===== config.mk =====
export PLATFORM = ihp-sg13g2
export DESIGN_NAME = fifo_wr_ctrl_flat
export DESIGN_NICKNAME = d
export VERILOG_FILES = /design/src/rtl/fifo_wr_ctrl_pkg.sv /design/src/rtl/fifo_wr_ctrl_if.sv /design/src/rtl/fifo_wr_ctrl.sv /design/src/flat_wrapper.sv
export SDC_FILE = /design/constraint.sdc
export NUM_CORES = 1
export LEC_CHECK = 0
export ABC_CLOCK_PERIOD_IN_PS = 2300
export CAP_MARGIN = 0
export CORE_AREA = 18 18 81 84
export DETAILED_ROUTE_END_ITERATION = 7
export DIE_AREA = 0 0 99 102
export DONT_BUFFER_PORTS = 1
export GPL_TIMING_DRIVEN = 1
export HOLD_SLACK_MARGIN = 0.05
export SLEW_MARGIN = 10
export SYNTH_ARGS = -nofsm -noshare
export SYNTH_HDL_FRONTEND = slang
export SYNTH_SLANG_ARGS = --single-unit

===== constraint.sdc =====
create_clock -name clk -period 2.3 [get_ports clk]
set_clock_uncertainty 0.2 [all_clocks]
set_input_delay 0.115 -clock clk [delete_from_list [all_inputs] [get_ports clk]]
set_output_delay 0.115 -clock clk [all_outputs]
set_load 0.01 [all_outputs]

===== src/rtl/fifo_wr_ctrl_pkg.sv =====
// fifo_pkg: shared state type, pointer sizing and synchronizer latency for the FIFO write side
package fifo_pkg;

    typedef enum logic [1:0] {INIT, RUN, DRAIN} wr_state_t;

    // Two-flop gray synchronizer plus output register on the returning read pointer
    localparam int SYNC_LATENCY = 3;

    // One extra pointer bit beyond the RAM address distinguishes full from empty
    function automatic int ptr_width(input int addr_width);
        return addr_width + 1;
    endfunction

endpackage


===== src/rtl/fifo_wr_ctrl_if.sv =====
// fifo_wr_ctrl_if: write request handshake and RAM write port of the FIFO write side
interface fifo_wr_ctrl_if #(
    parameter int ADDR_WIDTH = 4
);

    logic                  wr_valid;
    logic                  wr_ready;
    logic                  mem_we;
    logic [ADDR_WIDTH-1:0] mem_waddr;

    modport master (output wr_valid, input wr_ready, input mem_we, input mem_waddr);
    modport slave  (input wr_valid, output wr_ready, output mem_we, output mem_waddr);

endinterface


===== src/rtl/fifo_wr_ctrl.sv =====
// fifo_wr_ctrl: write-domain pointer, status, error and flush sequencing for a CDC frame FIFO
module fifo_wr_ctrl
    import fifo_pkg::*;
#(
    parameter int ADDR_WIDTH      = 4,
    parameter int ALMOST_FULL_THR = 2,
    parameter int INIT_CYCLES     = 4
) (
    input  logic                clk,
    input  logic                rstn,
    fifo_wr_ctrl_if.slave       wr,
    output logic [ADDR_WIDTH:0] wr_ptr,
    input  logic [ADDR_WIDTH:0] rd_ptr_sync,
    output logic                full,
    output logic                almost_full,
    output logic [ADDR_WIDTH:0] fill_level,
    input  logic                flush_req,
    output logic                flush_done,
    input  logic                clear_err,
    output logic                overflow,
    output logic                ptr_err
);

    localparam int PW     = ptr_width(ADDR_WIDTH);
    localparam int DEPTH  = 2 ** ADDR_WIDTH;
    // Settling must cover the read pointer crossing back, whatever the parameter says
    localparam int INIT_N = (INIT_CYCLES < SYNC_LATENCY) ? SYNC_LATENCY : INIT_CYCLES;
    localparam int CW     = $clog2(INIT_N + 1);

    wr_state_t     state;
    logic [CW-1:0] init_cnt;
    logic [PW-1:0] free_slots;
    logic          accept;

    // Status is derived only from the registered write pointer and the synchronized read pointer
    assign fill_level  = wr_ptr - rd_ptr_sync;
    assign free_slots  = PW'(DEPTH) - fill_level;
    assign full        = (wr_ptr[PW-1] != rd_ptr_sync[PW-1]) &&
                         (wr_ptr[PW-2:0] == rd_ptr_sync[PW-2:0]);
    assign almost_full = free_slots <= PW'(ALMOST_FULL_THR);

    assign wr.wr_ready  = (state == RUN) && !full && !flush_req;
    assign accept       = wr.wr_valid && wr.wr_ready;
    assign wr.mem_we    = accept;
    assign wr.mem_waddr = wr_ptr[PW-2:0];

    // Sequencer: post-reset settling, then run, with flush holding writes off until the reader drains
    always_ff @(posedge clk or negedge rstn) begin
        if (!rstn) begin
            state      <= INIT;
            init_cnt   <= '0;
            flush_done <= 1'b0;
        end else begin
            flush_done <= 1'b0;
            case (state)
                INIT: begin
                    if (init_cnt == CW'(INIT_N - 1))
                        state <= RUN;
                    else
                        init_cnt <= init_cnt + CW'(1);
                end
                RUN: begin
                    if (flush_req)
                        state <= DRAIN;
                end
                DRAIN: begin
                    if (fill_level == '0) begin
                        state      <= RUN;
                        flush_done <= 1'b1;
                    end
                end
                default: state <= INIT;
            endcase
        end
    end

    // Write pointer advances by exactly one per accepted word so the gray crossing flips a single bit
    always_ff @(posedge clk or negedge rstn) begin
        if (!rstn)
            wr_ptr <= '0;
        else if (accept)
            wr_ptr <= wr_ptr + PW'(1);
    end

    // Sticky error flags; a fresh set outranks a same-cycle clear
    always_ff @(posedge clk or negedge rstn) begin
        if (!rstn) begin
            overflow <= 1'b0;
            ptr_err  <= 1'b0;
        end else begin
            overflow <= (wr.wr_valid && full && (state == RUN)) || (overflow && !clear_err);
            ptr_err  <= (fill_level > PW'(DEPTH)) || (ptr_err && !clear_err);
        end
    end

endmodule


===== src/flat_wrapper.sv =====
// flat-port wrapper written by rule: the top's interface ports become plain ports
module fifo_wr_ctrl_flat import fifo_pkg::*;
#(
    parameter int ADDR_WIDTH      = 4,
    parameter int ALMOST_FULL_THR = 2,
    parameter int INIT_CYCLES     = 4
)
  (clk, rstn, wr_ptr, rd_ptr_sync, full, almost_full, fill_level, flush_req, flush_done, clear_err, overflow, ptr_err, wr_wr_valid, wr_wr_ready, wr_mem_we, wr_mem_waddr);
  fifo_wr_ctrl_if #(.ADDR_WIDTH(ADDR_WIDTH)) wr_i ();
  input  logic clk;
  input  logic rstn;
  output logic [ADDR_WIDTH:0] wr_ptr;
  input  logic [ADDR_WIDTH:0] rd_ptr_sync;
  output logic full;
  output logic almost_full;
  output logic [ADDR_WIDTH:0] fill_level;
  input  logic flush_req;
  output logic flush_done;
  input  logic clear_err;
  output logic overflow;
  output logic ptr_err;
  input wire logic [$bits(wr_i.wr_valid)-1:0] wr_wr_valid;
  output wire logic [$bits(wr_i.wr_ready)-1:0] wr_wr_ready;
  output wire logic [$bits(wr_i.mem_we)-1:0] wr_mem_we;
  output wire logic [$bits(wr_i.mem_waddr)-1:0] wr_mem_waddr;
  assign wr_i.wr_valid = wr_wr_valid;
  assign wr_wr_ready = wr_i.wr_ready;
  assign wr_mem_we = wr_i.mem_we;
  assign wr_mem_waddr = wr_i.mem_waddr;
  fifo_wr_ctrl #(.ADDR_WIDTH(ADDR_WIDTH), .ALMOST_FULL_THR(ALMOST_FULL_THR), .INIT_CYCLES(INIT_CYCLES)) u_core (.clk(clk), .rstn(rstn), .wr(wr_i), .wr_ptr(wr_ptr), .rd_ptr_sync(rd_ptr_sync), .full(full), .almost_full(almost_full), .fill_level(fill_level), .flush_req(flush_req), .flush_done(flush_done), .clear_err(clear_err), .overflow(overflow), .ptr_err(ptr_err));
endmodule

===== ihp-sg13g2_excerpts/config.mk =====
# Some lines of ihp-sg13g2/config.mk
# The design's config.mk overrides what is set with ?=.
export DONT_USE_CELLS += \
sg13g2_lgcp_1 \
sg13g2_sighold \
sg13g2_slgcp_1 \
sg13g2_dfrbp_2
export IO_PLACER_V ?= Metal2
export IO_PLACER_H ?= Metal3
export CORE_MARGIN ?= 17.5
export PLACE_DENSITY ?= 0.65
export MIN_ROUTING_LAYER    ?= Metal2
export MAX_ROUTING_LAYER    ?= Metal5

===== ihp-sg13g2_excerpts/tech.lef =====
# Some lines of ihp-sg13g2/lef/sg13g2_tech.lef
LAYER Metal1
  TYPE ROUTING ;
  DIRECTION HORIZONTAL ;
  PITCH 0.42 ;
  WIDTH 0.16 ;
END Metal1
LAYER Metal2
  TYPE ROUTING ;
  DIRECTION VERTICAL ;
  PITCH 0.48 ;
  WIDTH 0.20 ;
END Metal2
LAYER Metal3
  TYPE ROUTING ;
  DIRECTION HORIZONTAL ;
  PITCH 0.42 ;
  WIDTH 0.20 ;
END Metal3
LAYER Metal4
  TYPE ROUTING ;
  DIRECTION VERTICAL ;
  PITCH 0.48 ;
  WIDTH 0.20 ;
END Metal4
LAYER Metal5
  TYPE ROUTING ;
  DIRECTION HORIZONTAL ;
  PITCH 0.42 ;
  WIDTH 0.20 ;
END Metal5
# Some lines of ihp-sg13g2/lef/sg13g2_stdcell.lef
SITE CoreSite
  CLASS CORE ;
  SIZE 0.48 BY 3.78 ;
END CoreSite

===== ihp-sg13g2_excerpts/setRC.tcl =====
# Some lines of ihp-sg13g2/setRC.tcl
# kohm/um and pF/um, for estimates until the routed wires are extracted.
set_layer_rc -layer Metal2 -resistance 2.53519E-03 -capacitance 1.69121E-04
set_layer_rc -layer Metal3 -resistance 1.54329E-03 -capacitance 1.82832E-04
set_layer_rc -layer Metal4 -resistance 6.31424E-04 -capacitance 1.66454E-04
set_layer_rc -layer Metal5 -resistance 6.84051E-04 -capacitance 8.57431E-05
set_wire_rc -signal -resistance 2.07259E-03 -capacitance 1.73072E-04
set_wire_rc -clock -resistance 2.48603E-03 -capacitance 1.44812E-04

===== ihp-sg13g2_excerpts/cells.lib =====
/* An excerpt, not the whole library; the values are those that the flow read. It holds, for a
   selection of cell families, the type with the most total area after synthesis of the first run.
   Some cells of the worst setup path after layout of the first run are included. Delay tables are
   given for some arcs of that path, cut to the rows and columns near its slews and loads. The other
   tables are samples, cut to their first index points. Everything else is left out. */
/* ihp-sg13g2/lib/sg13g2_stdcell_typ_1p20V_25C.lib */
library (sg13g2_stdcell_typ_1p20V_25C) {
  delay_model : table_lookup;
  capacitive_load_unit (1,pf);
  leakage_power_unit : "1pW";
  time_unit : "1ns";
  voltage_unit : "1V";
  nom_temperature : 25;
  nom_voltage : 1.2;
  operating_conditions (sg13g2_stdcell_typ_1p20V_25C) {
    process : 1;
    temperature : 25;
    voltage : 1.2;
  }
  lu_table_template (TIMING_DELAY_7x7ds1) {
    variable_1 : input_net_transition;
    variable_2 : total_output_net_capacitance;
  }
  power_lut_template (passive_POWER_7x1ds1) {
    variable_1 : input_transition_time;
  }
  cell (sg13g2_a21oi_2) {
    area : 14.5152;
    pin (Y) {
      direction : "output";
      function : "!((A1*A2)+B1)";
      max_capacitance : 0.6;
      timing () {
        related_pin : "A1";
        timing_sense : negative_unate;
        timing_type : combinational;
        cell_fall (TIMING_DELAY_7x7ds1) {
          index_1 ("0.0966, 0.174");
          index_2 ("0.001, 0.0468, 0.078");
          values ( \
            "0.0637239, 0.17566, 0.240317", \
            "0.0806653, 0.212489, 0.280869" \
          );
        }
      }
    }
    pin (A1) {
      direction : "input";
      capacitance : 0.00581304;
      rise_capacitance : 0.00575811;
      fall_capacitance : 0.00586796;
    }
    pin (A2) {
      direction : "input";
      capacitance : 0.00608028;
      rise_capacitance : 0.00617136;
      fall_capacitance : 0.0059892;
    }
    pin (B1) {
      direction : "input";
      capacitance : 0.00564011;
      rise_capacitance : 0.00578165;
      fall_capacitance : 0.00549856;
    }
  }
  cell (sg13g2_and4_1) {
    area : 14.5152;
    cell_leakage_power : 151.909;
    pin (X) {
      direction : "output";
      function : "(A*B*C*D)";
      max_capacitance : 0.3;
    }
    pin (A) {
      direction : "input";
      capacitance : 0.00236977;
      rise_capacitance : 0.0023564;
      fall_capacitance : 0.00238314;
    }
    pin (B) {
      direction : "input";
      capacitance : 0.00249579;
      rise_capacitance : 0.00253026;
      fall_capacitance : 0.00246131;
    }
    pin (C) {
      direction : "input";
      capacitance : 0.00249119;
      rise_capacitance : 0.00253497;
      fall_capacitance : 0.00244741;
    }
    pin (D) {
      direction : "input";
      capacitance : 0.00249915;
      rise_capacitance : 0.00255237;
      fall_capacitance : 0.00244592;
    }
  }
  cell (sg13g2_buf_1) {
    area : 7.2576;
    pin (X) {
      direction : "output";
      function : "A";
      max_capacitance : 0.3;
      timing () {
        related_pin : "A";
        timing_sense : positive_unate;
        timing_type : combinational;
        cell_rise (TIMING_DELAY_7x7ds1) {
          index_1 ("0.0966, 0.174");
          index_2 ("0.001, 0.0234, 0.039");
          values ( \
            "0.0829743, 0.149228, 0.192875", \
            "0.103788, 0.170779, 0.214343" \
          );
        }
      }
    }
    pin (A) {
      direction : "input";
      capacitance : 0.00226339;
      rise_capacitance : 0.00229273;
      fall_capacitance : 0.00223405;
    }
  }
  cell (sg13g2_dfrbpq_1) {
    area : 48.9888;
    cell_leakage_power : 510.516;
    pin (Q) {
      direction : "output";
      function : "IQ";
      max_capacitance : 0.3;
      timing () {
        related_pin : "CLK";
        timing_sense : non_unate;
        timing_type : rising_edge;
        cell_rise (TIMING_DELAY_7x7ds1) {
          index_1 ("0.0186, 0.0966");
          index_2 ("0.039, 0.0648, 0.108");
          values ( \
            "0.264872, 0.336742, 0.456284", \
            "0.303134, 0.374646, 0.494267" \
          );
        }
      }
    }
    pin (CLK) {
      direction : "input";
      capacitance : 0.00276968;
      rise_capacitance : 0.00296935;
      fall_capacitance : 0.00253673;
      internal_power () {
        rise_power (passive_POWER_7x1ds1) {
          index_1 ("0.0186, 0.0966");
          values ( \
            "0.0110468, 0.0106605" \
          );
        }
      }
    }
    pin (D) {
      direction : "input";
      capacitance : 0.00141962;
      rise_capacitance : 0.00140953;
      fall_capacitance : 0.00142972;
    }
    pin (RESET_B) {
      direction : "input";
      capacitance : 0.00508666;
      rise_capacitance : 0.00509659;
      fall_capacitance : 0.00507838;
    }
    ff (IQ,IQN) {
      clear : "RESET_B'";
      clocked_on : "CLK";
      next_state : "D";
    }
  }
  cell (sg13g2_nand3_1) {
    area : 9.072;
    pin (Y) {
      direction : "output";
      function : "!(A*B*C)";
      max_capacitance : 0.3;
      timing () {
        related_pin : "A";
        timing_sense : negative_unate;
        timing_type : combinational;
        cell_rise (TIMING_DELAY_7x7ds1) {
          index_1 ("0.0186, 0.0966");
          index_2 ("0.001, 0.0234, 0.039");
          values ( \
            "0.0256186, 0.0893872, 0.132626", \
            "0.0492942, 0.132368, 0.176997" \
          );
        }
      }
      timing () {
        related_pin : "C";
        timing_sense : negative_unate;
        timing_type : combinational;
        cell_fall (TIMING_DELAY_7x7ds1) {
          index_1 ("0.0186, 0.0966, 0.174");
          index_2 ("0.001, 0.0234");
          values ( \
            "0.0571511, 0.192513", \
            "0.0828929, 0.223763", \
            "0.099889, 0.250183" \
          );
        }
      }
    }
    pin (A) {
      direction : "input";
      capacitance : 0.00287977;
      rise_capacitance : 0.00291574;
      fall_capacitance : 0.0028438;
    }
    pin (B) {
      direction : "input";
      capacitance : 0.00300949;
      rise_capacitance : 0.00311491;
      fall_capacitance : 0.00290407;
    }
    pin (C) {
      direction : "input";
      capacitance : 0.00297917;
      rise_capacitance : 0.00310025;
      fall_capacitance : 0.00285809;
    }
  }
  cell (sg13g2_nor4_2) {
    area : 21.7728;
    pin (Y) {
      direction : "output";
      function : "!(A+B+C+D)";
      max_capacitance : 0.6;
      timing () {
        related_pin : "D";
        timing_sense : negative_unate;
        timing_type : combinational;
        cell_rise (TIMING_DELAY_7x7ds1) {
          index_1 ("0.0186, 0.0966");
          index_2 ("0.001, 0.0468, 0.078");
          values ( \
            "0.0622659, 0.339914, 0.524625", \
            "0.0865372, 0.365531, 0.550956" \
          );
        }
      }
    }
    pin (A) {
      direction : "input";
      capacitance : 0.00575888;
      rise_capacitance : 0.00569235;
      fall_capacitance : 0.0058254;
    }
    pin (B) {
      direction : "input";
      capacitance : 0.00571716;
      rise_capacitance : 0.00569981;
      fall_capacitance : 0.0057345;
    }
    pin (C) {
      direction : "input";
      capacitance : 0.00567206;
      rise_capacitance : 0.00570015;
      fall_capacitance : 0.00564397;
    }
    pin (D) {
      direction : "input";
      capacitance : 0.00553397;
      rise_capacitance : 0.00571868;
      fall_capacitance : 0.00534926;
    }
  }
  cell (sg13g2_o21ai_1) {
    area : 9.072;
    cell_leakage_power : 126.64;
    pin (Y) {
      direction : "output";
      function : "!((A1+A2)*B1)";
      max_capacitance : 0.3;
    }
    pin (A1) {
      direction : "input";
      capacitance : 0.00337155;
      rise_capacitance : 0.00346418;
      fall_capacitance : 0.00327892;
    }
    pin (A2) {
      direction : "input";
      capacitance : 0.0033406;
      rise_capacitance : 0.00352754;
      fall_capacitance : 0.00315366;
    }
    pin (B1) {
      direction : "input";
      capacitance : 0.00320963;
      rise_capacitance : 0.00329962;
      fall_capacitance : 0.00311964;
    }
  }
  cell (sg13g2_or3_1) {
    area : 12.7008;
    pin (X) {
      direction : "output";
      function : "(A+B+C)";
      max_capacitance : 0.3;
      timing () {
        related_pin : "A";
        timing_sense : positive_unate;
        timing_type : combinational;
        cell_rise (TIMING_DELAY_7x7ds1) {
          index_1 ("0.0966, 0.174, 0.3294, 0.6408");
          index_2 ("0.001, 0.0234");
          values ( \
            "0.105442, 0.173477", \
            "0.133239, 0.202366", \
            "0.174046, 0.245745", \
            "0.231771, 0.310101" \
          );
        }
      }
    }
    pin (A) {
      direction : "input";
      capacitance : 0.00259423;
      rise_capacitance : 0.00260481;
      fall_capacitance : 0.00258366;
    }
    pin (B) {
      direction : "input";
      capacitance : 0.00252763;
      rise_capacitance : 0.00256438;
      fall_capacitance : 0.00249088;
    }
    pin (C) {
      direction : "input";
      capacitance : 0.00240308;
      rise_capacitance : 0.00249939;
      fall_capacitance : 0.00230678;
    }
  }
  cell (sg13g2_xnor2_1) {
    area : 14.5152;
    cell_leakage_power : 194.767;
    pin (Y) {
      direction : "output";
      function : "!(A^B)";
      max_capacitance : 0.3;
    }
    pin (A) {
      direction : "input";
      capacitance : 0.00562179;
      rise_capacitance : 0.00565498;
      fall_capacitance : 0.0055886;
    }
    pin (B) {
      direction : "input";
      capacitance : 0.00508831;
      rise_capacitance : 0.00510961;
      fall_capacitance : 0.00506701;
    }
  }
}

Word-level counts from Yosys, hierarchy flattened
Index checks and enable logic that the tools add are counted.
{ "word_totals": {"reg_bits": 13, "inputBits": 10, "out_inout_bits": 21, "elab_cells": 44} }
{ "classes": {"addsub": 4, "order_cmp": 2, "eq_ne": 8, "muxes": 6, "bitwise_logic": 1, "reduce_logical": 17} }
{ "op_table": {"columns": ["cell", "count"], "rows": [
  ["logical AND 1 bit", 8],
  ["2-to-1 mux 2 bit", 3],
  ["one-hot mux 2 bit (3 select lines)", 1],
  ["adder 5 x 1 -> 5 bit, second input constant", 1],
  ["greater-than comparator 5 bit, second input constant", 1],
  ["<= comparator 5 x 2 -> 1 bit, second input constant", 1],
  ["logical NOT 5 bit", 1],
  ["subtractor 5 bit", 1],
  ["subtractor 5 bit, first input constant", 1],
  ["equality test 4 bit", 1],
  ["inequality test 2 x 1 -> 1 bit, second input constant", 2],
  ["adder 3 x 1 -> 3 bit, second input constant", 1],
  ["equality test 3 x 2 -> 1 bit, second input constant", 1],
  ["logical NOT 1 bit", 3],
  ["AND reduction 3 bit", 1],
  ["equality test 2 x 1 -> 1 bit, second input constant", 1],
  ["equality test 2 bit, second input constant", 1],
  ["logical NOT 2 bit", 1],
  ["logical OR 1 bit", 2],
  ["2-to-1 mux 1 bit", 2],
  ["inequality test 2 bit, second input constant", 1],
  ["AND reduction 2 bit", 1],
  ["inequality test 1 bit", 1],
  ["NOT 1 bit", 1]
]} }

Depth between registers and ports, before layout
Gate-level depths: netlist of the first run.
{ "depth": {"word_depth": 6, "depth_mapped": 7, "ltp_nobuf": 6} }

Least setup slack after synthesis of the first run
OpenSTA, ideal clock, no wires.
{ "synth_path": {"path_type": "register -> output", "startpoint": "reg u_core.wr_ptr[2]", "endpoint": "out almost_full", "arrival_time_ns": 1.186, "required_time_ns": 1.985, "path_slack_ns": 0.799, "path_stages_with_launch": 8, "path_buffers": 1, "cell_sequence": "dfrbpq_1 nand2b_1 a21oi_2 buf_2 a21oi_2 nor4_2 nand3b_1 nand3_1"} }
{ "synth_via": {"elab_chain_cells": 3} }
{ "synth_rtl": {"columns": ["item", "line_no", "rtl"], "rows": [
  ["from (decl)", "fifo_wr_ctrl.sv:12", "output logic [ADDR_WIDTH:0] wr_ptr,"],
  ["from (signal assigned)", "fifo_wr_ctrl.sv:82", "wr_ptr <= wr_ptr + PW'(1);"],
  ["subtractor 5 bit", "fifo_wr_ctrl.sv:36", "assign fill_level = wr_ptr - rd_ptr_sync;"],
  ["subtractor 5 bit", "fifo_wr_ctrl.sv:37", "assign free_slots = PW'(DEPTH) - fill_level;"],
  ["<= comparator 5 x 2 -> 1 bit", "fifo_wr_ctrl.sv:40", "assign almost_full = free_slots <= PW'(ALMOST_FULL_THR);"],
  ["to (decl)", "flat_wrapper.sv:15", "output logic almost_full;"]
]} }
Every way passes these cells.

Worst setup path in the final report of the first run
{ "layout_path": {"startpoint": "reg u_core.wr_ptr[2]", "endpoint": "reg u_core.wr_ptr[0]"} }
{ "layout_via": {"elab_chain_cells": 6} }
{ "layout_rtl": {"columns": ["item", "line_no", "rtl"], "rows": [
  ["equality test 4 bit", "fifo_wr_ctrl.sv:39", "(wr_ptr[PW-2:0] == rd_ptr_sync[PW-2:0]);"],
  ["logical AND 1 bit", "fifo_wr_ctrl.sv:38", "assign full = (wr_ptr[PW-1] != rd_ptr_sync[PW-1]) &&"],
  ["logical NOT 1 bit", "fifo_wr_ctrl.sv:42", "assign wr.wr_ready = (state == RUN) && !full && !flush_req;"],
  ["logical AND 1 bit (2 in a row)", "fifo_wr_ctrl.sv:42", null],
  ["logical AND 1 bit", "fifo_wr_ctrl.sv:43", "assign accept = wr.wr_valid && wr.wr_ready;"]
]} }
Every way passes these cells.
A chain may end at the register's enable or synchronous reset.

The excerpt's cells in the synthesized netlist of the first run
{ "synth_cell_usage": {"columns": ["cell_type", "count", "area_um2"], "rows": [
  ["dfrbpq_1", 13, 636.9],
  ["xnor2_1", 11, 159.7],
  ["o21ai_1", 13, 117.9],
  ["and4_1", 5, 72.6],
  ["nand3_1", 7, 63.5],
  ["a21oi_2", 3, 43.5],
  ["buf_1", 5, 36.3],
  ["nor4_2", 1, 21.8],
  ["or3_1", 1, 12.7],
  ["other types (20)", 70, 656.8],
  ["total", 129, 1821.6]
]} }

Slew, load and delay along the final worst setup path of the first run
With extracted wires. A load is pins plus wire; the timer also models wire resistance, so a delay can differ from the table's value at that load.
{ "layout_path_start": {"path_type": "register -> register", "launch_clk_at_ns": 0.1635} }
{ "layout_path_arcs": {"columns": ["cell_type", "arc", "edges", "wire_delay_in_ns", "input_transition_ns", "output_load_pF", "cell_delay_ns", "t_out_ns"], "rows": [
  ["dfrbpq_1", "CLK to Q", "rise to rise", 0.0000, 0.0714, 0.0521, 0.3267, 0.4902],
  ["nand2b_1", "B to Y", "rise to fall", 0.0007, 0.2155, 0.0104, 0.1356, 0.6265],
  ["nand3_1", "A to Y", "fall to rise", 0.0001, 0.0929, 0.0199, 0.1175, 0.7441],
  ["buf_1", "A to X", "rise to rise", 0.0002, 0.1058, 0.0344, 0.1824, 0.9267],
  ["a21oi_2", "A1 to Y", "rise to fall", 0.0002, 0.1460, 0.0061, 0.0884, 1.0153],
  ["nor4_2", "D to Y", "fall to rise", 0.0001, 0.0583, 0.0332, 0.2700, 1.2854],
  ["or3_1", "A to X", "rise to rise", 0.0007, 0.3252, 0.0056, 0.1875, 1.4736],
  ["nand3_1", "C to Y", "rise to fall", 0.0001, 0.0422, 0.0028, 0.0757, 1.5493],
  ["dlygate4sd3_1", "A to X", "fall to fall", 0.0000, 0.0612, 0.0031, 0.3899, 1.9392]
]} }
{ "layout_capture": {"arrival_time_ns": 1.9393, "required_time_ns": 2.1578, "path_slack_ns": 0.2185} }

==> results.py, run 1 <==
metrics = {
    "global_route": {
        "grt_pass1_vias": 872,
        "grt.total_usage_pct": 4.63,
        "antenna_found_initial": 0,
        "grt_pass1_wl_um": 5390,
        "grt.overflow.total": 0,
        "grt_start_max_net_pins": 14,
    },
    "route": {
        "wl_um": 3300,
        "vias": 914,
        "viasPerCell": 6.53,
        "routedWlPerCell_um": 23.6,
        "drc": 0,
        "drt_iter0_markers": 39,
        "firstDrtPassIters": 4,
        "ant_nets": 0,
    },
    "run": {
        "drv_cap": 0,
    },
    "critical_path": {
        "cp_max_fo": 8,
        "required_ps": 2160,
        "worst_ep_arrival_time_ps": 1940,
        "path_class": "flop to flop",
        "crit_start": "u_core.wr_ptr[2]",
        "r2r_cells": 8,
        "r2r-start": "u_core.wr_ptr[2]",
        "end_kind": "flop",
        "cp-start-kind": "flop",
    },
    "place": {
        "numPortBuffers": 0,
        "hpwl_um": 2590,
        "gp_congestion": 0.493,
    },
    "worst_hold_path": {
        "hold_class": "primary input to flop",
        "min-delay-start": "rd_ptr_sync[4]",
        "holdPathStages": 3,
    },
    "pwr": {
        "power.total_uw": 892,
        "powerDensity_mw_per_mm2": 455,
        "p_leak_nw": 136,
        "ir_drop_uv": 2540,
    },
    "sta": {
        "grt_setup_unrepaired": "no",
        "finalSetupTns_ps": 0,
        "worst_slew_pin_slew_ps": 325,
        "whs_ps": 72.7,
        "drv_slew": 0,
        "slew_headroom_pct": 87.0,
        "min_period_over_period_pct": 90.5,
        "drv_fanout": 0,
        "hold_violations": 0,
        "fmax_mhz": 480,
        "setup_viol": 0,
        "post-route-min-period_ps": 2080,
    },
    "clock_network": {
        "insertion_delay_ps": 160,
        "post_cts_resized": 0,
        "cts_tree": "built",
        "path_clk_slew_ps": 70,
        "clock_path_buffers": 2,
        "cts_root_buffer": "buf_2",
        "cts_buffers": 3,
        "clock_sinks": 13,
        "cts_htree_levels": 1,
    },
    "yosys": {
        "synthFlopType": "dfrbpq_1",
        "ys_seq_area_share_pct": 35.0,
        "synth.ff_latch_count": 13,
        "synthCells": 129,
        "synthesis.area_mm2": 0.00182,
        "synth_nets": 139,
        "ys.warnings.count": 1,
        "syn_avg_cell_area_um2": 14.1,
        "synth_cell_types": 29,
    },
    "cells_and_area": {
        "final_nets": 151,
        "drive_gt1_share_pct": 5.71,
        "syn_to_final_growth_pct": 7.57,
        "antennaDiodeCount": 0,
        "final_cell_mix": "o21ai_1 (13), dfrbpq_1 (13), xnor2_1 (11)",
    },
    "floorplan": {
        "die-area_mm2": 0.0101,
        "start_util_pct": 45.4,
        "die_w_um": 99,
        "rows": 17,
        "num_io_pins": 31,
        "core-area_mm2": 0.00401,
        "die_h_um": 102,
        "nWellTaps": 0,
    },
    "outcome": {
        "status": "complete, no violations",
    },
}
## final cells by class
class / count / area, um2
clock inverters: 1 / 5.44
multi-input cells: 102 / 1090
clock buffers: 3 / 27.2
flip-flops and latches: 13 / 637
repair buffers: 14 / 165
fillers: 241 / 2050
inverters: 7 / 38.1
## path summary, 6_finish.rpt
check	end	slack [ps]
hold / removal	u_core.ptr_err	70
hold reg to reg	u_core.init_cnt[2]	120
min in group asynchronous	u_core.init_cnt[1]	400
max in group asynchronous	u_core.wr_ptr[3]	1400
setup / recovery	u_core.wr_ptr[0]	220
setup reg to reg	u_core.wr_ptr[0]	220
## cells in the mapped netlist, drive strengths merged, types with 3 or more instances
cell / n / area (um2)
inv: 7 / 38.1
nand4: 3 / 32.7
and2: 7 / 63.5
nor2b: 5 / 49.0
xnor2: 11 / 160
nand2: 8 / 58.1
o21ai: 13 / 118
nand2b: 5 / 45.4
nor3: 6 / 54.4
nand3b: 5 / 63.5
nor2: 5 / 36.3
buf: 7 / 59.9
a21oi: 9 / 98.0
and4: 5 / 72.6
nand3: 7 / 63.5
dfrbpq: 13 / 637
## layer usage
metal,up-vias,wire length [um],global-route usage (%)
Metal5,-,0,0
Metal1,478,-,-
Metal4,0,60,0
Metal3,16,1550,7.32
Metal2,420,1690,11.6
## cells by family after synthesis
logic type                count (synthesis)  share of synthesized area, %
and+or+nand+nor                          63                          34.5
AOI/OAI and AO/OA                        25                          13.8
buffers and inverters                    14                          5.38
xor gates and xnor gates                 13                          10.4
muxes                                     1                         0.996
DFF                                      13                          35.0
## through the flow
stage / cells / setup WS [ps] / instance area [um2] / util, %
after floorplan: 129 / 799 / 1820 / -
after global routing: 140 / 60.6 / 1960 / 48.9
after detailed placement: 126 / 517 / 1790 / 44.7
after CTS: 137 / 187 / 1940 / 48.3
after global placement: 126 / 574 / 1790 / 44.7
final: 140 / 218 / 1960 / 48.9
## power by group
| group | internal [mW] | switching [mW] |
|---|---|---|
| logic | 0.151 | 0.223 |
| clock network | 0.0275 | 0.0434 |
| registers | 0.378 | 0.0690 |
## flip-flops by register name (all words and copies together), names as in the netlist
signal / cells
u_core.state: 2
u_core.flush_done: 1
u_core.ptr_err: 1
u_core.overflow: 1
u_core.init_cnt: 3
u_core.wr_ptr: 5
## critical path, cell delays in order, from the launching register on
cell	delay, ps
dfrbpq_1	330
nand2b_1	140
nand3_1	120
buf_1	180
a21oi_2	90
nor4_2	270
or3_1	190
nand3_1	80
dlygate4sd3_1	390
## timing repair
| action | CTS | global route |
|---|---|---|
| hold buffers | 7 | 0 |
| hold endpoints to repair | 23 | 0 |
| setup buffers | 0 | 1 |
| setup endpoints to repair | 0 | 1 |
Power figures use the tool's default switching activity.
==> run 2, diff against run 1 <==
Settings changed: SETUP_SLACK_MARGIN set to 0.5.
==> run 2 against run 1 <==
Compared with the run above:
- hold slack lost 5.5 ps
- routed wire length is 3.2% higher
- count of clock-buffer cells in the layout unchanged
- flip-flop and latch count unchanged
- combinational power rose by 3%
- die area unchanged
- fmax is 19% higher
- setup slack gained 330 ps
- power grew 1.7%
- non-clock buffer count is 8 higher
- critical path type is now flop to output port
- critical endpoint is now almost_full
- largest cell class unchanged
==> results.py, run 2 (synthesis results as in run 1) <==
metrics = {
    "outcome": {
        "status": "complete, no violations",
    },
    "critical_path": {
        "crit_buf_inv": 1,
        "path_class": "flop to output port",
        "worstPathCellList": "nor2b_2, nand3_1, and4_1, nor4_2, nand3b_1, buf_1, nand3_1",
        "worst_ep_arrival_time_ps": 1430,
        "path_delay_family": "simple AND/OR/NAND/NOR gates",
        "reg2reg_slack_ps": 660,
        "r2r_cells": 8,
        "end_kind": "output port",
        "r2r-start": "u_core.wr_ptr[0]",
        "cpMostUsedCell": "nand3_1",
        "cp.depth": 7,
        "r2r_end": "u_core.state[0]",
        "worst_path_largest_cell_delay_ps": 260,
        "cp-start-kind": "flop",
        "required_ps": 1990,
        "critPathSlowestCell": "dfrbpq_2",
        "cp_max_fo": 7,
        "crit_start": "u_core.wr_ptr[0]",
        "crit_end": "almost_full",
    },
    "sta": {
        "setup_viol": 0,
        "min_period_over_period_pct": 75.9,
        "worst_slew_pin_slew_ps": 274,
        "hold_violations": 0,
        "grt_setup_unrepaired": "yes",
        "post-route-min-period_ps": 1750,
        "drv_fanout": 0,
        "finalSetupTns_ps": 0,
        "slew_headroom_pct": 89.1,
        "fmax_mhz": 573,
        "drv_slew": 0,
        "fin_ws_ps": 553,
    },
    "pwr": {
        "swShare_pct": 37.8,
        "powerDensity_mw_per_mm2": 448,
        "power_switching_uw": 343,
        "p_seq_share_pct": 49.6,
        "power.total_uw": 907,
        "pwr-share-comb_pct": 42.6,
        "intPower_uw": 564,
        "clkPwrFrac_pct": 7.8,
        "p_leak_nw": 133,
        "ir_drop_uv": 2450,
    },
    "route": {
        "drt_iter0_markers": 36,
        "ant_nets": 0,
        "vias": 954,
        "drc": 0,
        "wl_um": 3410,
        "dr_wl_metal4_um": 49,
        "routedWlPerCell_um": 23.0,
        "metal3_length_um": 1600,
        "firstDrtPassIters": 4,
        "viasPerCell": 6.45,
        "metal2_length_um": 1760,
    },
    "global_route": {
        "grt.overflow.total": 0,
        "grt_pass1_wl_um": 5410,
        "grt_pass1_vias": 879,
        "grt.total_usage_pct": 4.68,
        "grt_start_max_net_pins": 14,
        "antenna_found_initial": 0,
    },
    "cells_and_area": {
        "final_cell_mix": "o21ai_1 (13), buf_1 (13), xnor2_1 (11), dfrbpq_1 (11)",
        "reg_top3": "u_core.wr_ptr (5), u_core.init_cnt (3), u_core.state (2)",
        "drive_gt1_share_pct": 10.1,
        "top_register": "u_core.wr_ptr",
        "finalNonFillerCells": 148,
        "largest_reg_flops": 5,
        "antennaDiodeCount": 0,
        "final_nets": 159,
        "syn_to_final_growth_pct": 11.3,
    },
    "clock_network": {
        "insertion_delay_ps": 160,
        "clock_sinks": 13,
        "cts_htree_levels": 1,
        "clock_path_buffers": 2,
        "cts_buffers": 3,
        "cts_root_buffer": "buf_2",
        "cts_tree": "built",
        "path_clk_slew_ps": 70,
    },
    "floorplan": {
        "die_h_um": 102,
        "die-area_mm2": 0.0101,
        "nWellTaps": 0,
        "num_io_pins": 31,
        "rows": 17,
        "die_w_um": 99,
        "core-area_mm2": 0.00401,
        "start_util_pct": 45.4,
    },
    "worst_hold_path": {
        "hold_class": "primary input to flop",
    },
    "place": {
        "gp_congestion": 0.493,
        "pre_cts_ws_ps": 517,
        "hpwl_um": 2590,
        "numPortBuffers": 0,
        "place_inst": 126,
    },
    "run": {
        "drv_cap": 0,
    },
}
## run 2: cell count changes in the layout (fill, tap and decap cells not counted), sizes merged
cell         before  now
buf              10   19
dlygate4sd3       7    6
## run 2: worst min path at each step
stage          cells past startpoint           endpoint           start
5_1_grt                            3     u_core.ptr_err  rd_ptr_sync[4]
6_report                           3     u_core.ptr_err  rd_ptr_sync[4]
3_5_place_dp                       0  u_core.flush_done            rstn
3_3_place_gp                       0  u_core.flush_done            rstn
4_1_cts                            3     u_core.ptr_err  rd_ptr_sync[4]
2_1_floorplan                      0  u_core.flush_done            rstn
## run 2: layer usage
metal / part of all wire (%) / track usage, %
Metal2: 52 / 11.8
Metal3: 47 / 7.40
Metal4: 1.4 / 0
Metal5: 0 / 0
## run 2: through the flow
stage,util [%],hold WS (ps),cell area [um2]
detailed placement,44.7,17.2,1790
CTS,48.6,72.0,1950
global route,50.5,97.4,2030
global placement,44.7,18.9,1790
floorplan,-,12.0,1820
finish,50.5,67.3,2030
## run 2: power by group through the flow
stage / clock [mW] / combinational (mW) / sequential (mW)
detailed placement: 0 / 0.354 / 0.455
floorplan: 0 / 0.309 / 0.435
finish: 0.0708 / 0.387 / 0.450
global route: 0.0826 / 0.434 / 0.460
CTS: 0.0737 / 0.372 / 0.452
global placement: 0 / 0.347 / 0.452
## run 2: what timing repair did
item	4_1_cts	5_1_grt
resized for setup	2	4
hold buffers	6	0
setup endpoints to repair	5	7
pin swaps	1	3
setup buffers	3	7
hold endpoints to repair	23	0
## run 2: final cells by class
cell class,instances,area (um2)
clock buffers,3,27.2
clock inverters,1,5.44
fillers,236,1980
inverters,7,38.1
multi-input cells,102,1090
flip-flops and latches,13,640
repair buffers,22,225
## run 2: worst min-delay path: cells and delay by family
kind            cells  cell delay [ps]
compound gates      1               70
xor+xnor            2              230
==> run 3, diff against run 2 <==
Settings changed: ABC_CLOCK_PERIOD_IN_PS 2300 to 1500.
Clock period 2.3 ns to 1.5 ns, I/O delays scaled along.
==> run 3 against run 2 <==
Compared with the run above:
- the run now ends with negative hold slack, negative setup slack unresolved
- clock power grew 58%
- setup slack lost 630 ps
- largest power group is now combinational cells
- flip-flop and latch count is the same
- global-route usage grew 0.93 points
- core utilization grew 5.6 points
- via count grew 8.4%
- hold slack lost 89 ps
- critical path depth grew 1
- register-to-register slack lost 710 ps
==> results.py, run 3 (synthesis results as in run 1) <==
metrics = {
    "pwr": {
        "swShare_pct": 36.9,
        "clkPwrFrac_pct": 6.8,
        "p_seq_share_pct": 39.7,
        "power.total_mw": 1.64,
        "intPower_mw": 1.03,
        "ir_drop_uv": 5980,
        "powerDensity_mw_per_mm2": 728,
        "p_leak_nw": 124,
        "pwr-share-comb_pct": 53.4,
        "power_switching_uw": 604,
    },
    "clock_network": {
        "insertion_delay_ps": 180,
        "clock_path_buffers": 2,
        "cts_htree_levels": 1,
        "clock_sinks": 13,
        "cts_buffers": 3,
        "cts_tree": "built",
        "path_clk_slew_ps": 80,
        "cts_root_buffer": "buf_2",
    },
    "sta": {
        "drv_fanout": 0,
        "fin_ws_ps": -76.0,
        "drv_slew": 0,
        "fmax_mhz": 635,
        "worst_slew_pin_slew_ps": 270,
        "grt_setup_unrepaired": "yes",
        "hold_violations": 1,
        "whs_ps": -22.1,
        "slew_headroom_pct": 89.2,
        "setup_viol": 8,
        "post-route-min-period_ps": 1580,
        "min_period_over_period_pct": 105,
    },
    "outcome": {
        "violations": "negative hold slack, negative setup slack",
        "status": "finished, violations left",
    },
    "run": {
        "drv_cap": 0,
    },
    "route": {
        "vias": 1034,
        "drc": 0,
        "routedWlPerCell_um": 24.4,
        "firstDrtPassIters": 4,
        "drt_iter0_markers": 50,
        "viasPerCell": 6.27,
        "wl_um": 4020,
        "ant_nets": 0,
    },
    "global_route": {
        "grt.total_usage_pct": 5.61,
        "antenna_found_initial": 0,
        "grt_start_max_net_pins": 14,
        "grt_pass1_vias": 955,
        "grt_pass1_wl_um": 6290,
        "grt.overflow.total": 0,
    },
    "critical_path": {
        "cp_max_fo": 5,
        "worstPathCellList": "xor2_1, buf_2, buf_2, nor2_1, nand4_1, nand3b_1, nand4_1, nand3_1",
        "r2r_cells": 9,
        "worst_ep_arrival_time_ps": 1300,
        "required_ps": 1220,
        "crit_buf_inv": 2,
        "cp.depth": 8,
        "path_delay_family": "simple AND/OR/NAND/NOR gates",
        "critPathSlowestCell": "dfrbpq_2",
        "worst_path_largest_cell_delay_ps": 250,
        "path_class": "flop to output port",
        "cp-start-kind": "flop",
        "end_kind": "output port",
    },
    "floorplan": {
        "die_h_um": 102,
        "rows": 17,
        "nWellTaps": 0,
        "die-area_mm2": 0.0101,
        "start_util_pct": 45.4,
        "num_io_pins": 31,
        "core-area_mm2": 0.00401,
        "die_w_um": 99,
    },
    "cells_and_area": {
        "top_register": "u_core.wr_ptr",
        "antennaDiodeCount": 0,
        "largest_reg_flops": 5,
        "syn_to_final_growth_pct": 23.5,
        "layout_commonest_cell": "buf_2",
        "drive_gt1_share_pct": 23.6,
        "final_cell_mix": "buf_2 (17), buf_1 (15), o21ai_1 (13)",
        "finalNonFillerCells": 165,
        "reg_top3": "u_core.wr_ptr (5), u_core.init_cnt (3), u_core.state (2)",
        "final_nets": 176,
    },
    "place": {
        "gp_congestion": 0.522,
        "place_inst": 137,
        "hpwl_um": 2940,
        "numPortBuffers": 0,
    },
    "worst_hold_path": {
        "holdPathStages": 3,
        "hold_class": "primary input to flop",
    },
}
-- run 3: stage by stage --
step	utilization, %	area, um2	setup TNS [ps]	worst slack, ps
2_1_floorplan	-	1860	0	139
3_3_place_gp	47.2	1890	0	68.2
3_5_place_dp	47.2	1890	0	30.7
4_1_cts	53.9	2160	-186	-53.8
5_1_grt	56.1	2250	-1800	-205
6_report	56.1	2250	-344	-76.0
-- run 3: area by class of cell --
type / count / area (um2)
clock buffers: 3 / 27.2
repair buffers: 39 / 417
inverters: 7 / 47.2
clock inverters: 1 / 5.44
fillers: 230 / 1760
multi-input cells: 102 / 1110
flip-flops and latches: 13 / 644
-- run 3: per-layer routing --
metal	GRT usage, %	routed length [um]
Metal5	0	0
Metal4	0	87
Metal3	8.81	1790
Metal2	14.2	2140
-- run 3: worst min-delay path: cells and delay by family --
family                 cells  cell delay, ps
AOI/OAI and AO/OA          1              60
and+or+nand+nor            1              50
buffers and inverters      1             120
-- run 3: worst paths after layout --
check	start	end	slack, ps
hold / removal	wr_wr_valid	u_core.overflow	-20
setup / recovery	u_core.wr_ptr[4]	almost_full	-80
min in group asynchronous	rstn	u_core.wr_ptr[2]	360
setup reg to reg	u_core.wr_ptr[4]	u_core.overflow	-50
max in group asynchronous	rstn	u_core.ptr_err	540
hold reg to reg	u_core.init_cnt[2]	u_core.init_cnt[2]	130
-- run 3: timing repair --
action                                  in CTS  in global routing
gates resized for setup                     23                  6
endpoints found under the setup margin      19                 29
hold endpoints to repair                    23                  6
pin swaps                                   12                  6
setup buffers                               13                  4
hold buffers                                 4                  1
-- run 3: power by group through the flow --
stage	Combinational, mW	Sequential (mW)	Clock, mW
5_1_grt	0.960	0.661	0.129
3_5_place_dp	0.657	0.661	0
6_report	0.875	0.650	0.112
4_1_cts	0.823	0.650	0.117
3_3_place_gp	0.640	0.655	0
2_1_floorplan	0.501	0.675	0
